--- src/rtl/wl_pkg.sv ---
// Wakelet shared package: bus widths, reqrsp and AXI-Lite structs, the data-side
// memory map and the LSU bridge state encoding.
// The memory map constants are consumed by the bridge address check, which is
// compiled in only when WL_BRIDGE_ADDR_CHECK_EN is defined.
package wl_pkg;

   localparam int unsigned AddrWidth = 32;
   localparam int unsigned DataWidth = 32;
   localparam int unsigned StrbWidth = DataWidth / 8;

   typedef logic [AddrWidth-1:0] addr_t;
   typedef logic [DataWidth-1:0] data_t;
   typedef logic [StrbWidth-1:0] strb_t;

   // Snitch atomic opcodes carried on the core data q channel
   typedef enum logic [3:0] {
      AMONone = 4'h0,
      AMOSwap = 4'h1,
      AMOAdd  = 4'h2,
      AMOAnd  = 4'h3,
      AMOOr   = 4'h4,
      AMOXor  = 4'h5,
      AMOMax  = 4'h6,
      AMOMaxu = 4'h7,
      AMOMin  = 4'h8,
      AMOMinu = 4'h9,
      AMOLR   = 4'hA,
      AMOSC   = 4'hB
   } amo_op_e;

   // ---------------- core_data reqrsp ----------------
   typedef struct packed {
      addr_t      addr;
      logic       write;
      amo_op_e    amo;
      data_t      data;
      strb_t      strb;
      logic [1:0] size;
   } core_data_q_t;

   typedef struct packed {
      core_data_q_t q;
      logic         q_valid;
      logic         p_ready;
   } core_data_req_t;

   typedef struct packed {
      data_t data;
      logic  error;
   } core_data_p_t;

   typedef struct packed {
      core_data_p_t p;
      logic         p_valid;
      logic         q_ready;
   } core_data_rsp_t;

   // ---------------- AXI-Lite ----------------
   typedef struct packed {
      addr_t      addr;
      logic [2:0] prot;
   } axi_lite_ax_t;

   typedef struct packed {
      data_t data;
      strb_t strb;
   } axi_lite_w_t;

   typedef struct packed {
      logic [1:0] resp;
   } axi_lite_b_t;

   typedef struct packed {
      data_t      data;
      logic [1:0] resp;
   } axi_lite_r_t;

   typedef struct packed {
      axi_lite_ax_t aw;
      logic         aw_valid;
      axi_lite_w_t  w;
      logic         w_valid;
      logic         b_ready;
      axi_lite_ax_t ar;
      logic         ar_valid;
      logic         r_ready;
   } axi_lite_req_t;

   typedef struct packed {
      logic        aw_ready;
      logic        w_ready;
      axi_lite_b_t b;
      logic        b_valid;
      logic        ar_ready;
      axi_lite_r_t r;
      logic        r_valid;
   } axi_lite_resp_t;

   // ---------------- memory map ----------------
   localparam addr_t BootromBaseAddr  = 32'h0000_0000;
   localparam addr_t BootromOffset    = 32'h0000_1000;
   localparam addr_t InstrMemBaseAddr = 32'h0001_0000;
   localparam addr_t InstrMemOffset   = 32'h0001_0000;
   localparam addr_t DataMemBaseAddr  = 32'h0002_0000;
   localparam addr_t DataMemOffset    = 32'h0001_0000;
   localparam addr_t CsrBaseAddr      = 32'h0004_0000;
   localparam addr_t CsrOffset        = 32'h0000_1000;
   localparam addr_t HwpeBaseAddr     = 32'h0005_0000;
   localparam addr_t HwpeOffset       = 32'h0000_1000;

   typedef struct packed {
      logic [31:0] idx;
      addr_t       base;
      addr_t       mask;
   } addr_napot_demux_rule_t;

   // Regions are naturally aligned powers of two, so a mask selects the base bits
   function automatic addr_t napot_mask(input addr_t offset);
      return ~(offset - addr_t'(1));
   endfunction

   localparam int unsigned WlNumMapRules = 5;

   localparam addr_napot_demux_rule_t [WlNumMapRules-1:0] WlMemMap = '{
      '{idx: 32'd4, base: HwpeBaseAddr,     mask: napot_mask(HwpeOffset)},
      '{idx: 32'd3, base: CsrBaseAddr,      mask: napot_mask(CsrOffset)},
      '{idx: 32'd2, base: DataMemBaseAddr,  mask: napot_mask(DataMemOffset)},
      '{idx: 32'd1, base: InstrMemBaseAddr, mask: napot_mask(InstrMemOffset)},
      '{idx: 32'd0, base: BootromBaseAddr,  mask: napot_mask(BootromOffset)}
   };

   // LSU-to-AXI-Lite bridge control states
   typedef enum logic [2:0] {
      IDLE     = 3'd0,
      WRITE    = 3'd1,
      WRITE_B  = 3'd2,
      READ     = 3'd3,
      READ_R   = 3'd4,
      ERR_RESP = 3'd5,
      RESP     = 3'd6
   } bridge_state_e;

endpackage

--- src/rtl/wl_addr_napot_check.sv ---
// Combinational memory-map hit detector for the LSU bridge. Only built when
// WL_BRIDGE_ADDR_CHECK_EN is defined; the default build forwards every address.
`ifdef WL_BRIDGE_ADDR_CHECK_EN
module wl_addr_napot_check
   import wl_pkg::*;
(
   input  logic [AddrWidth-1:0] i_addr,
   output logic                 o_hit
);

   // Hit when the address falls inside any NAPOT region of the map
   always_comb begin
      o_hit = 1'b0;
      for (int unsigned i = 0; i < WlNumMapRules; i++) begin
         if ((i_addr & WlMemMap[i].mask) == WlMemMap[i].base) o_hit = 1'b1;
      end
   end

endmodule
`endif

--- src/rtl/wl_reqrsp_axi_lite_bridge.sv ---
// Core LSU (reqrsp) to AXI-Lite bridge, one transaction in flight.
// Each q request becomes exactly one AXI-Lite read or write; AMOs are refused
// with an error response and never reach the fabric.
// Optional: WL_BRIDGE_ADDR_CHECK_EN rejects addresses outside the memory map
// locally instead of relying on the fabric's decode error.
module wl_reqrsp_axi_lite_bridge #(
   parameter int unsigned AddrWidth       = wl_pkg::AddrWidth,
   parameter int unsigned DataWidth       = wl_pkg::DataWidth,
   parameter type         core_data_req_t = wl_pkg::core_data_req_t,
   parameter type         core_data_rsp_t = wl_pkg::core_data_rsp_t,
   parameter type         axi_lite_req_t  = wl_pkg::axi_lite_req_t,
   parameter type         axi_lite_rsp_t  = wl_pkg::axi_lite_resp_t
) (
   input  logic           clk_i,
   input  logic           rst_i,
   input  core_data_req_t core_data_req_i,
   output core_data_rsp_t core_data_rsp_o,
   output axi_lite_req_t  axi_lite_req_o,
   input  axi_lite_rsp_t  axi_lite_rsp_i
);

   import wl_pkg::*;

   bridge_state_e          r_state;
   bridge_state_e          w_state_nxt;
   logic                   r_live;       // low for the first cycle out of reset
   logic [AddrWidth-1:0]   r_addr;
   logic [DataWidth-1:0]   r_wdata;
   logic [DataWidth/8-1:0] r_strb;
   logic [DataWidth-1:0]   r_pdata;
   logic                   r_err;
   logic                   r_aw_sent;
   logic                   r_w_sent;

   logic w_q_hs, w_aw_hs, w_w_hs, w_b_hs, w_ar_hs, w_r_hs;
   logic w_aw_done, w_w_done;
   logic w_addr_hit;
   logic w_unused;

`ifdef WL_BRIDGE_ADDR_CHECK_EN
   wl_addr_napot_check u_addr_check (
      .i_addr (core_data_req_i.q.addr),
      .o_hit  (w_addr_hit)
   );
`else
   assign w_addr_hit = 1'b1;
`endif

   // Transfer size is the initiator's concern; low resp bit carries no error info
   assign w_unused = ^{core_data_req_i.q.size, axi_lite_rsp_i.b.resp[0],
                       axi_lite_rsp_i.r.resp[0]};

   // Drive both interfaces purely from state and captured registers
   always_comb begin
      core_data_rsp_o         = '0;
      core_data_rsp_o.q_ready = r_live && (r_state == IDLE);
      core_data_rsp_o.p_valid = (r_state == RESP);
      core_data_rsp_o.p.data  = r_pdata;
      core_data_rsp_o.p.error = r_err;

      axi_lite_req_o          = '0;
      axi_lite_req_o.aw.addr  = r_addr;
      axi_lite_req_o.aw.prot  = 3'b000;
      axi_lite_req_o.aw_valid = (r_state == WRITE) && !r_aw_sent;
      axi_lite_req_o.w.data   = r_wdata;
      axi_lite_req_o.w.strb   = r_strb;
      axi_lite_req_o.w_valid  = (r_state == WRITE) && !r_w_sent;
      axi_lite_req_o.b_ready  = (r_state == WRITE_B);
      axi_lite_req_o.ar.addr  = r_addr;
      axi_lite_req_o.ar.prot  = 3'b000;
      axi_lite_req_o.ar_valid = (r_state == READ);
      axi_lite_req_o.r_ready  = (r_state == READ_R);
   end

   assign w_q_hs  = core_data_rsp_o.q_ready && core_data_req_i.q_valid;
   assign w_aw_hs = axi_lite_req_o.aw_valid && axi_lite_rsp_i.aw_ready;
   assign w_w_hs  = axi_lite_req_o.w_valid  && axi_lite_rsp_i.w_ready;
   assign w_b_hs  = axi_lite_req_o.b_ready  && axi_lite_rsp_i.b_valid;
   assign w_ar_hs = axi_lite_req_o.ar_valid && axi_lite_rsp_i.ar_ready;
   assign w_r_hs  = axi_lite_req_o.r_ready  && axi_lite_rsp_i.r_valid;

   // AW and W complete independently; a channel is done once it has handshaken
   assign w_aw_done = r_aw_sent || w_aw_hs;
   assign w_w_done  = r_w_sent  || w_w_hs;

   // Next-state selection for the single-outstanding transaction sequencer
   always_comb begin
      w_state_nxt = r_state;
      unique case (r_state)
         IDLE: begin
            if (w_q_hs) begin
               if ((core_data_req_i.q.amo != AMONone) || !w_addr_hit) w_state_nxt = ERR_RESP;
               else if (core_data_req_i.q.write)                     w_state_nxt = WRITE;
               else                                                  w_state_nxt = READ;
            end
         end
         WRITE:    if (w_aw_done && w_w_done)         w_state_nxt = WRITE_B;
         WRITE_B:  if (w_b_hs)                        w_state_nxt = RESP;
         READ:     if (w_ar_hs)                       w_state_nxt = READ_R;
         READ_R:   if (w_r_hs)                        w_state_nxt = RESP;
         ERR_RESP:                                    w_state_nxt = RESP;
         RESP:     if (core_data_req_i.p_ready)       w_state_nxt = IDLE;
         default:                                     w_state_nxt = IDLE;
      endcase
   end

   // State, request capture, channel-sent tracking and response latching
   always_ff @(posedge clk_i) begin
      if (rst_i) begin
         r_state   <= IDLE;
         r_live    <= 1'b0;
         r_addr    <= '0;
         r_wdata   <= '0;
         r_strb    <= '0;
         r_pdata   <= '0;
         r_err     <= 1'b0;
         r_aw_sent <= 1'b0;
         r_w_sent  <= 1'b0;
      end else begin
         r_state <= w_state_nxt;
         r_live  <= 1'b1;
         unique case (r_state)
            IDLE: begin
               if (w_q_hs) begin
                  r_addr    <= core_data_req_i.q.addr;
                  r_wdata   <= core_data_req_i.q.data;
                  r_strb    <= core_data_req_i.q.strb;
                  r_aw_sent <= 1'b0;
                  r_w_sent  <= 1'b0;
               end
            end
            WRITE: begin
               if (w_aw_hs) r_aw_sent <= 1'b1;
               if (w_w_hs)  r_w_sent  <= 1'b1;
            end
            WRITE_B: begin
               if (w_b_hs) begin
                  r_err   <= axi_lite_rsp_i.b.resp[1];
                  r_pdata <= '0;
               end
            end
            READ_R: begin
               if (w_r_hs) begin
                  r_err   <= axi_lite_rsp_i.r.resp[1];
                  r_pdata <= axi_lite_rsp_i.r.data;
               end
            end
            ERR_RESP: begin
               r_err   <= 1'b1;
               r_pdata <= '0;
            end
            default: ;
         endcase
      end
   end

endmodule

--- config.mk ---
export PLATFORM = asap7
export DESIGN_NAME = wl_reqrsp_axi_lite_bridge
export DESIGN_NICKNAME = d
export VERILOG_FILES = /design/src/rtl/wl_pkg.sv /design/src/rtl/wl_addr_napot_check.sv /design/src/rtl/wl_reqrsp_axi_lite_bridge.sv
export SDC_FILE = /design/constraint.sdc
export NUM_CORES = 1
export LEC_CHECK = 0
export BUFFER_PORTS_ARGS = -buffer_cell BUFx2_ASAP7_75t_R
export CAP_MARGIN = 20
export CORE_ASPECT_RATIO = 0.6
export CORE_MARGIN = 1
export CORE_UTILIZATION = 35
export CORNER = WC
export CTS_BUF_LIST = BUFx4_ASAP7_75t_R BUFx8_ASAP7_75t_R BUFx16f_ASAP7_75t_R
export DETAILED_ROUTE_END_ITERATION = 16
export PLACE_DENSITY = 0.68
export REMOVE_ABC_BUFFERS = 1
export SLEW_MARGIN = 40
export SYNTH_ARGS = -nofsm -noshare
export SYNTH_HDL_FRONTEND = slang
export SYNTH_SLANG_ARGS = --single-unit
--- constraint.sdc ---
# times in ps, capacitances in fF
create_clock -name clk_i -period 360 [get_ports clk_i]
set_clock_uncertainty 20 [all_clocks]
set_input_delay 36 -clock clk_i [delete_from_list [all_inputs] [get_ports clk_i]]
set_output_delay 36 -clock clk_i [all_outputs]
set_load 1 [all_outputs]
## Yosys cells after proc, flatten, opt, wreduce, memory -nomap -nowiden

Cells that the tools add are included.

- Eq/ne operators: 14
- Muxes and demuxes: 21
- Reduce and logical (&&, ||, !) cells: 23

Operators by type and width:

| operator | count |
|---|---|
| 32-bit one-hot mux with 3 select lines | 1 |
| 32-bit two-way mux | 2 |
| 3-bit two-way mux | 7 |
| 3-bit one-hot mux with 7 select lines | 1 |
| 1-bit logical AND | 10 |
| 3-bit == test, second input constant | 3 |
| 3-bit AND reduction | 3 |
| 2-bit by 1-bit inequality test with 1-bit output, second input constant | 4 |
| 2-bit inequality test, second input constant | 4 |
| 3-bit by 2-bit == test with 1-bit output, second input constant | 2 |
| 1-bit two-way mux | 6 |
| 6-bit AND reduction | 1 |
| 1-bit one-hot mux with 2 select lines | 2 |
| 4-bit nonzero test | 1 |
| 3-bit by 1-bit == test with 1-bit output, second input constant | 1 |
| 3-bit logical NOT | 1 |
| 1-bit one-hot mux with 3 select lines | 1 |
| 3-bit nonzero test | 1 |
| 1-bit logical NOT | 2 |
| 1-bit logical OR | 2 |
| 2-bit two-way mux | 1 |
| 2-bit AND reduction | 1 |
| 2-bit nonzero test | 1 |

- Flip-flop bits (word level): 107
- Output and inout bits: 146
- Word-level logic and storage cells: 67

## Logic depth before layout (Yosys ltp)

Gate-level depths: netlist of the first run.

- Depth in word-level cells: 7
- Gate-level depth with buffers: 8
- Mapped depth without buffers: 5

## Worst setup path before layout of the first run

Ideal clock, no wire load.

- Path type: register -> register
- From: register r_state[1]
- To: register r_pdata[1]
- Data arrival time: 365.6 ps
- Required time: 311.6 ps
- Slack: -53.9 ps
- Cell stages (with the launch flop): 9
- Path buffers: 3
- Clock period less this slack: 413.9 ps
- Path through: DFFHQNx1 BUFx6f INVx4 OR4x1 OA211x2 BUFx6f BUFx6f NOR2x1 OA21x2

- Longest elaborated chain between the ends: 4
- Elaborated cells between the ends (all ways): 10

Ends and longest elaborated chain:

| item | RTL line | text |
|---|---|---|
| from (decl) | wl_reqrsp_axi_lite_bridge.sv:24 | `bridge_state_e r_state;` |
| from (signal assigned) | wl_reqrsp_axi_lite_bridge.sv:120 | `r_state <= w_state_nxt;` |
| 3-bit by 2-bit == test with 1-bit output or 3-bit == test (tied branches) | wl_reqrsp_axi_lite_bridge.sv:68, wl_reqrsp_axi_lite_bridge.sv:122, wl_reqrsp_axi_lite_bridge.sv:72 |  |
| 1-bit logical AND (on tied branches) | wl_reqrsp_axi_lite_bridge.sv:78, wl_reqrsp_axi_lite_bridge.sv:80 |  |
| 2-bit by 1-bit inequality test with 1-bit output (no source line) | - |  |
| 3-bit AND reduction (no source line) | - |  |
| to (signal assigned) | wl_reqrsp_axi_lite_bridge.sv:145 | `r_pdata <= axi_lite_rsp_i.r.data;` |
| to (decl) | wl_reqrsp_axi_lite_bridge.sv:30 | `logic [DataWidth-1:0] r_pdata;` |

Parallel ways exist; a longest one is shown, timed or not.
A chain may end at the register's enable or synchronous reset.

## Worst setup path in the final report of the first run

- From: register r_state[2]
- To: register r_pdata[10]

Same word-level chain as after synthesis.

==> impl_metrics.json, run 1 <==
{
  "status": "complete, but fails checks",
  "violations": "setup timing",
  "total_power_mw": 1.294,
  "dpl.hpwl_mm": 1.386,
  "grt-busiest-layer": "M2",
  "cts_buffers": 9,
  "ys.flop_type": "DFFHQNx1",
  "crit_slowest_cell": "DFFHQNx1",
  "hold_viol_final": 0,
  "synth_cell_type_count": 29,
  "crit_type": "reg -> reg",
  "setup_slack_ps": -86.53,
  "max_freq_mhz": 2239,
  "route.detailed.drc": 0,
  "grt_pass1_vias": 6609,
  "grt.total_usage": 0.09223,
  "clock_sinks": 107,
  "layout-area-overhead-vs-synth_pct": 53.14,
  "whs_ps": 8.860,
  "wl_mm": 2.231,
  "slowest_delay_ps": 105,
  "htreeDepth": 3,
  "num-nets-final": 1173,
  "ant_nets": 0,
  "dr.pass1.iters": 4,
  "nFillCells": 1013,
  "drtIter0Drc": 112,
  "grt_pass1_wl_mm": 3.291,
  "die_h_um": 13.34,
  "grtUsagem2": 0.2102,
  "fp.dieW_um": 20.90,
  "pin_count": 266,
  "synthCells": 642,
  "power_density_nw_per_um2": 11260,
  "dr_total_vias": 7165,
  "finalInstanceArea_um2": 114.9,
  "synthArstFlopShare": 0,
  "dr_wl_m3_um": 986,
  "wl_per_cell_um": 1.957,
  "cp.arrival_ps": 506,
  "m4_length_um": 282,
  "setup_violations": 113,
  "fin_crit_ps": 446.5,
  "viasPerCell": 6.285,
  "drv_slew": 0,
  "tightest_slew_ps": 149.1,
  "ys_warn_count": 1,
  "rsz0062_at_grt": "true",
  "peakVddDrop_mv": 4.651,
  "clkLatencyLatePin_ps": 99,
  "cp_max_fo": 7,
  "final_cell_mix": "BUFx2, INVx1, DFFHQNx1",
  "crit_chain": "BUFx3 -> OR4x1 -> OA211x2 -> BUFx6f -> BUFx12f -> NOR2x1 -> OA21x2",
  "dieArea_um2": 278.9,
  "grt.overflow.total": 0,
  "startpoint_type": "register",
  "syn-cell-area_um2": 75.04,
  "cts.clk_slew.worst_paths_ps": 47,
  "m2_length_um": 835,
  "cts_tree": "done",
  "synth_seq_cells": 107,
  "grt_max_degree": 49,
  "worstPathRequired_ps": 419,
  "syn_avg_cell_area_um2": 0.1169,
  "port_buffers": 255,
  "cts_root_buf": "BUFx4",
  "cp-end-kind": "register",
  "start_util": 0.3597,
  "antenna_cells": 0,
  "multi_input_area_um2": 28.69,
  "core_um2": 208.6,
  "rows": 41,
  "clockBufferDepth": 2,
  "yosysSeqAreaShare": 0.4158,
  "layout-drive-gt1-share": 0.6645,
  "gr-usage-m3": 0.1664,
  "postPlaceCellArea_um2": 88.30,
  "slew_headroom": 0.5340,
  "m4_usage": 0.04444,
  "register_area_um2": 31.20,
  "layoutNonFillerInstCount": 1140,
  "dp_cells": 869,
  "min_period_over_period": 1.240,
  "leakage_nw": 1734,
  "routabilityCongestion": 0.5584,
  "hold_class": "in -> reg",
  "final_common_cell": "BUFx2",
  "maxCapViolations": 0
}
-- per-layer routing --
layer  part of all wire  vias to the layer above
M1                    -                     2791
M2                 0.37                     3657
M3                 0.44                      557
M4                 0.13                      160
M5                0.056                        0
M6                    0                        0
M7                    0                        -
-- flip-flops by register name, summed over array words and instances (netlist names), 3 cells and up --
| register | count |
|---|---|
| r_addr | 32 |
| r_pdata | 32 |
| r_state | 3 |
| r_strb | 4 |
| r_wdata | 32 |
-- path summary, 6_finish.rpt --
check | endpoint | depth (start not counted) | slack, ps | start
max | r_pdata[10] | 7 | -87 | r_state[2]
min | r_addr[21] | 3 | 9 | core_data_req_i[1]
max reg2reg | r_pdata[10] | 7 | -87 | r_state[2]
min reg2reg | r_pdata[24] | 2 | 94 | r_pdata[24]
-- worst max-delay path, delay by kind of cell, from the launching register on --
| family | cells | cell delay (ps) |
|---|---|---|
| DFF | 1 | 105 |
| AOI/OAI and AO/OA | 2 | 102 |
| and+or+nand+nor | 2 | 73 |
| buffers and inverters | 3 | 122 |
-- layout make-up --
cell class / instances / share of cell area
Inverter: 110 / 0.04263
Tie cell: 6 / 0.002284
Clock inverter: 5 / 0.003426
Multi-Input combinational cell: 272 / 0.2497
Sequential cell: 107 / 0.2715
Tap cell: 82 / 0.02081
Clock buffer: 11 / 0.01231
Timing Repair Buffer: 547 / 0.3974
-- cells in the mapped netlist (all sizes together) (2+ instances only) --
cell / number / area (µm²)
AND2: 5 / 0.4374
AND3: 38 / 3.324
AND4: 2 / 0.2041
AO21: 71 / 6.211
AO22: 2 / 0.2624
BUF: 152 / 11.72
DFFHQN: 107 / 31.20
INV: 110 / 4.870
NAND2: 3 / 0.2624
NOR2: 36 / 3.208
OA21: 33 / 3.368
OA211: 70 / 8.165
OR4: 3 / 0.3062
-- power breakdown --
| group | switching [mW] | internal, mW |
|---|---|---|
| logic | 0.318 | 0.418 |
| registers | 0.0253 | 0.373 |
| clock network | 0.0946 | 0.0625 |
| total | 0.437 | 0.854 |
-- metrics by stage --
step	setup TNS [ps]	util	setup slack [ps]
after floorplan	-35416	-	-415.3
after global placement	-5175	0.4232	-57.67
after detailed placement	-5545	0.4232	-64.13
after CTS	-7839	0.5297	-83.69
after global routing	-8637	0.5508	-102.3
final	-7258	0.5508	-86.53
-- logic make-up after synthesis --
group                  count (synthesis)  share of synthesized area
other                                  1                  0.0005829
AO/OA/AOI/OAI                        182                     0.2532
buffers and inverters                262                     0.2211
flip-flops                           107                     0.4158
AND/OR/NAND/NOR                       90                     0.1094
-- what timing repair did --
action	in CTS	in global routing
pin swaps	34	10
hold buffers	185	31
endpoints found under the hold margin	107	18
setup buffers	21	8
resized for setup	107	35
endpoints found under the setup margin	113	113
gates cloned	12	2
(Power assumes the default switching activity.)
==> inputs of run 2 (changes only) <==
--- a/config.mk
+++ b/config.mk
@@ -15,7 +15,9 @@
 export DETAILED_ROUTE_END_ITERATION = 16
 export PLACE_DENSITY = 0.68
 export REMOVE_ABC_BUFFERS = 1
+export SETUP_SLACK_MARGIN = 2.0
 export SLEW_MARGIN = 40
 export SYNTH_ARGS = -nofsm -noshare
 export SYNTH_HDL_FRONTEND = slang
 export SYNTH_SLANG_ARGS = --single-unit
+export TNS_END_PERCENT = 30
--- a/constraint.sdc
+++ b/constraint.sdc
@@ -3,4 +3,4 @@
 set_clock_uncertainty 20 [all_clocks]
 set_input_delay 36 -clock clk_i [delete_from_list [all_inputs] [get_ports clk_i]]
 set_output_delay 36 -clock clk_i [all_outputs]
-set_load 1 [all_outputs]
+set_load 10 [all_outputs]
==> run 2 against run 1 <==
Compared with the run above:
- the run still ends with setup timing unresolved
- sequential power barely moved
- critical path type unchanged
- global-route usage fell by 0.27 points
- wire length fell by 3.8%
- largest cell class unchanged
- critical endpoint is now r_pdata[8]
==> impl_metrics.json, run 2 (same netlist as run 1, synthesis figures left out) <==
{
  "slew_headroom": 0.6234,
  "fin_crit_ps": 455.3,
  "violations": "setup timing",
  "cts_tree": "done",
  "multi_input_area_um2": 27.79,
  "peakVddDrop_mv": 4.799,
  "dr.pass1.iters": 4,
  "num-nets-final": 1163,
  "grt_pass1_vias": 6488,
  "worstPathRequired_ps": 420,
  "max_freq_mhz": 2196,
  "cts.clk_slew.worst_paths_ps": 45,
  "cp-startpoint": "r_state[1]",
  "hp-start": "core_data_req_i[42]",
  "grt.overflow.total": 0,
  "crit_type": "reg -> reg",
  "layout-area-overhead-vs-synth_pct": 48.55,
  "die_h_um": 13.34,
  "reg_top3": "r_addr: 32 flops, r_pdata: 32 flops, r_wdata: 32 flops",
  "final_cell_mix": "BUFx2, INVx1, DFFHQNx1",
  "route.detailed.drc": 0,
  "cts_buffers": 9,
  "rsz0062_at_grt": "true",
  "dp_slack_ps": -64.74,
  "drtIter0Drc": 152,
  "start_util": 0.3597,
  "rows": 41,
  "ant_nets": 0,
  "grt.total_usage": 0.08958,
  "register_area_um2": 31.20,
  "clkLatencyLatePin_ps": 99,
  "routabilityCongestion": 0.5560,
  "hold_viol_final": 0,
  "clockBufferDepth": 2,
  "reg2reg_slack_ps": -95,
  "wl_mm": 2.146,
  "layout-drive-gt1-share": 0.6418,
  "layoutNonFillerInstCount": 1129,
  "setup_slack_ps": -95.32,
  "final_util": 0.5343,
  "dp_cells": 871,
  "cts_root_buf": "BUFx4",
  "fp.dieW_um": 20.90,
  "cp_max_fo": 15,
  "htreeDepth": 3,
  "final_common_cell": "BUFx2",
  "postPlaceCellArea_um2": 88.47,
  "grt_pass1_wl_mm": 3.213,
  "leakage_nw": 1643,
  "drv_slew": 0,
  "setup_tns_ps": -7444,
  "startpoint_type": "register",
  "dr_total_vias": 7043,
  "cp-end-kind": "register",
  "finalInstanceArea_um2": 111.5,
  "hold_class": "in -> reg",
  "min_period_over_period": 1.265,
  "tightest_slew_ps": 120.5,
  "port_buffers": 255,
  "nFillCells": 988,
  "status": "complete, but fails checks",
  "maxCapViolations": 0,
  "setup_violations": 113,
  "viasPerCell": 6.238,
  "grt_max_degree": 49,
  "antenna_cells": 0,
  "pin_count": 266,
  "cp.arrival_ps": 515,
  "r2r_start": "r_state[1]",
  "dieArea_um2": 278.9,
  "power_density_nw_per_um2": 13140,
  "wl_per_cell_um": 1.901,
  "clock_sinks": 107,
  "dpl.hpwl_mm": 1.373,
  "core_um2": 208.6
}
## run 2: cell types whose count changed in the layout (fill, tap and decap cells not counted), moves of 2 or more
cell     before  now
INVx2         3    1
BUFx6f       27   20
BUFx12f      16    9
AND3x4        0    3
BUFx16f       1    3
NOR2x1       14   35
BUFx4f        6    3
BUFx2       473  486
AND3x2        2    0
NOR2x2       22    1
BUFx3        22   18
## run 2: what timing repair did
| action | 4_1_cts | 5_1_grt |
|---|---|---|
| setup endpoints to repair | 113 | 113 |
| pin swaps | 31 | 3 |
| resized for setup | 64 | 14 |
| endpoints found under the hold margin | 107 | 22 |
| hold buffers | 183 | 36 |
| setup buffers | 16 | 4 |
| cloned | 4 | 0 |
## run 2: area by class of cell
type | instances | area share
Timing Repair Buffer | 537 | 0.3833
Tie cell | 6 | 0.002354
Inverter | 110 | 0.04394
Multi-Input combinational cell | 272 | 0.2493
Tap cell | 82 | 0.02145
Clock inverter | 2 | 0.001962
Clock buffer | 13 | 0.01779
Sequential cell | 107 | 0.2799
## run 2: where the power goes
part | switching [mW] | total (mW) | internal (mW)
registers | 0.0227 | 0.397 | 0.373
clock network | 0.0955 | 0.182 | 0.0864
logic | 0.538 | 0.886 | 0.347
total | 0.656 | 1.46 | 0.807
## run 2: worst max-delay path, cell delays in order (launching register included)
cell and delay (ps):
DFFHQNx1 105, BUFx3 42, INVx4 12, OR4x1 63, OA211x2 86, BUFx6f 52, NOR2x1 19, OA21x2 33
## run 2: layer usage
layer,vias up,routed length [µm],global-route usage
M1,2770,-,-
M2,3563,824,0.1988
M3,541,935,0.1580
M4,167,254,0.04810
M5,2,131,0.03883
M6,0,0,0
M7,-,0,0
## run 2: worst paths after layout
kind / cells past startpoint / end
setup / recovery: 7 / r_pdata[8]
hold / removal: 6 / r_state[1]
setup reg to reg: 7 / r_pdata[8]
hold reg to reg: 2 / r_pdata[13]
## run 2: per-stage QoR
stage / total power, mW / hold WS [ps]
2_1_floorplan: 0.9751 / 7.322
3_3_place_gp: 1.170 / 39.25
3_5_place_dp: 1.172 / 39.73
4_1_cts: 1.442 / -38.98
5_1_grt: 1.509 / 0.008965
6_report: 1.465 / 9.862
==> inputs of run 3 (changes only) <==
--- a/config.mk
+++ b/config.mk
@@ -13,7 +13,7 @@
 export CORNER = WC
 export CTS_BUF_LIST = BUFx4_ASAP7_75t_R BUFx8_ASAP7_75t_R BUFx16f_ASAP7_75t_R
 export DETAILED_ROUTE_END_ITERATION = 16
-export PLACE_DENSITY = 0.68
+export PLACE_DENSITY = 0.65
 export REMOVE_ABC_BUFFERS = 1
 export SETUP_SLACK_MARGIN = 2.0
 export SLEW_MARGIN = 40
==> run 3 against run 2 <==
Compared with the run above:
- the flow still finishes with violations (setup timing)
- register-to-register slack hardly changed
- sequential share of layout area down 0.13 points
- cell area rose by 0.48%
- worst setup slack gained 0.50 ps
- die area unchanged
- combinational power increased by 7.0%
- wire length shrank 0.89%
- cell count unchanged
- maximum frequency rose by 0.11%
- worst hold slack improved by 1.3 ps
- power up 3.2%
- flip-flop and latch count unchanged
==> impl_metrics.json, run 3 (same netlist as run 1, synthesis figures left out) <==
{
  "status": "complete, but fails checks",
  "violations": "setup timing",
  "dr_total_vias": 6996,
  "final_common_cell": "BUFx2",
  "grt_pass1_vias": 6576,
  "cts.clk_slew.worst_paths_ps": 48,
  "cp.arrival_ps": 515,
  "cp-end-kind": "register",
  "cts_buffers": 9,
  "die_h_um": 13.34,
  "dieArea_um2": 278.9,
  "rows": 41,
  "routabilityCongestion": 0.5530,
  "port_buffers": 255,
  "fp.dieW_um": 20.90,
  "setup_violations": 113,
  "final_util": 0.5369,
  "start_util": 0.3597,
  "peakVddDrop_mv": 5.293,
  "rsz0062_at_grt": "true",
  "antenna_cells": 0,
  "fin_crit_ps": 454.8,
  "dr.pass1.iters": 4,
  "tightest_slew_ps": 120.4,
  "grt_pass1_wl_mm": 3.226,
  "min_period_over_period": 1.263,
  "route.detailed.drc": 0,
  "clkLatencyLatePin_ps": 98,
  "nFillCells": 1081,
  "htreeDepth": 3,
  "clock_sinks": 107,
  "register_area_um2": 31.20,
  "dpl.hpwl_mm": 1.367,
  "slew_headroom": 0.6236,
  "wl_mm": 2.127,
  "postPlaceCellArea_um2": 87.79,
  "pin_count": 266,
  "worstPathRequired_ps": 421,
  "multi_input_area_um2": 27.98,
  "wl_per_cell_um": 1.884,
  "ant_nets": 0,
  "cts_root_buf": "BUFx4",
  "setup_slack_ps": -94.82,
  "grt.total_usage": 0.09017,
  "drtIter0Drc": 195,
  "startpoint_type": "register",
  "reg2reg_depth": 9,
  "finalInstanceArea_um2": 112.0,
  "hold_class": "in -> reg",
  "cp-startpoint": "r_state[0]",
  "max_freq_mhz": 2199,
  "reg2reg_to": "r_pdata[3]",
  "reg2reg_slack_ps": -95,
  "r2r_start": "r_state[0]",
  "crit_type": "reg -> reg",
  "cp_max_fo": 12,
  "cp-endpoint": "r_pdata[3]",
  "grt.overflow.total": 0,
  "reg_top3": "r_addr: 32 flops, r_pdata: 32 flops, r_wdata: 32 flops",
  "maxCapViolations": 0,
  "drv_slew": 0,
  "layout-area-overhead-vs-synth_pct": 49.27,
  "power_density_nw_per_um2": 13490,
  "cts_tree": "done",
  "dp_slack_ps": -69.11,
  "leakage_nw": 1665,
  "clockBufferDepth": 2,
  "hold_viol_final": 0,
  "total_power_mw": 1.511,
  "final_cell_mix": "BUFx2, INVx1, DFFHQNx1",
  "viasPerCell": 6.197,
  "grt_max_degree": 50,
  "layout-drive-gt1-share": 0.6447,
  "core_um2": 208.6,
  "num-nets-final": 1162
}
run 3: cell count changes in the layout (fill, tap and decap cells not counted), sizes merged:
| cell | delta |
|---|---|
| BUF | -3 |
| OA211 | +1 |
| INV | +2 |
run 3: metrics by stage:
step	TNS (ps)	instances	hold slack [ps]
global placement	-5679	866	39.56
detailed placement	-5872	866	40.31
CTS	-6363	1092	-38.04
finish	-7344	1129	11.13
global route	-8539	1129	0.08059
floorplan	-40575	495	7.322
run 3: final cells by class:
cell class              instances  share of cell area
well taps                      82             0.02135
inverters                     110             0.04386
clock buffers                  12             0.01484
clock inverters                 4            0.002863
multi-input cells             273              0.2498
repair buffers                535              0.3864
tie cells                       6            0.002343
flip-flops and latches        107              0.2785
run 3: critical path, stage by stage (launching register included):
cell	delay [ps]
DFFHQNx1	89
BUFx3	39
BUFx2	34
NAND2x2	26
OR3x1	34
BUFx3	28
OA211x2	57
BUFx12f	37
AND3x1	38
OA21x2	32
run 3: worst min path at each step:
stage                         from           to  depth (start not counted)
6_report       core_data_req_i[32]  r_wdata[24]                          4
5_1_grt        core_data_req_i[32]  r_wdata[24]                          4
4_1_cts         axi_lite_rsp_i[26]  r_pdata[23]                          3
3_5_place_dp                 rst_i   r_state[0]                          2
3_3_place_gp                 rst_i   r_state[0]                          2
2_1_floorplan                rst_i   r_state[0]                          1
run 3: metal layers:
| metal | share of wire | GRT usage | wire [µm] | vias to the layer above |
|---|---|---|---|---|
| M1 | - | - | - | 2772 |
| M2 | 0.39 | 0.2048 | 824 | 3566 |
| M3 | 0.44 | 0.1617 | 934 | 499 |
| M4 | 0.11 | 0.04262 | 236 | 159 |
| M5 | 0.061 | 0.03646 | 130 | 0 |
| M6 | 0 | 0 | 0 | 0 |
| M7 | 0 | 0 | 0 | - |
run 3: power by group:
group	switching (mW)	total, mW	internal (mW)
clock	0.0938	0.167	0.0727
sequential	0.0224	0.396	0.374
combinational	0.554	0.948	0.393
total	0.671	1.51	0.839
run 3: repair_timing:
item                       4_1_cts  5_1_grt
setup endpoints to repair      113      116
pin swaps                       40        4
gates cloned                     8        0
hold endpoints to repair       106       18
hold buffers                   183       32
resized for setup               85       13
setup buffers                   19        6
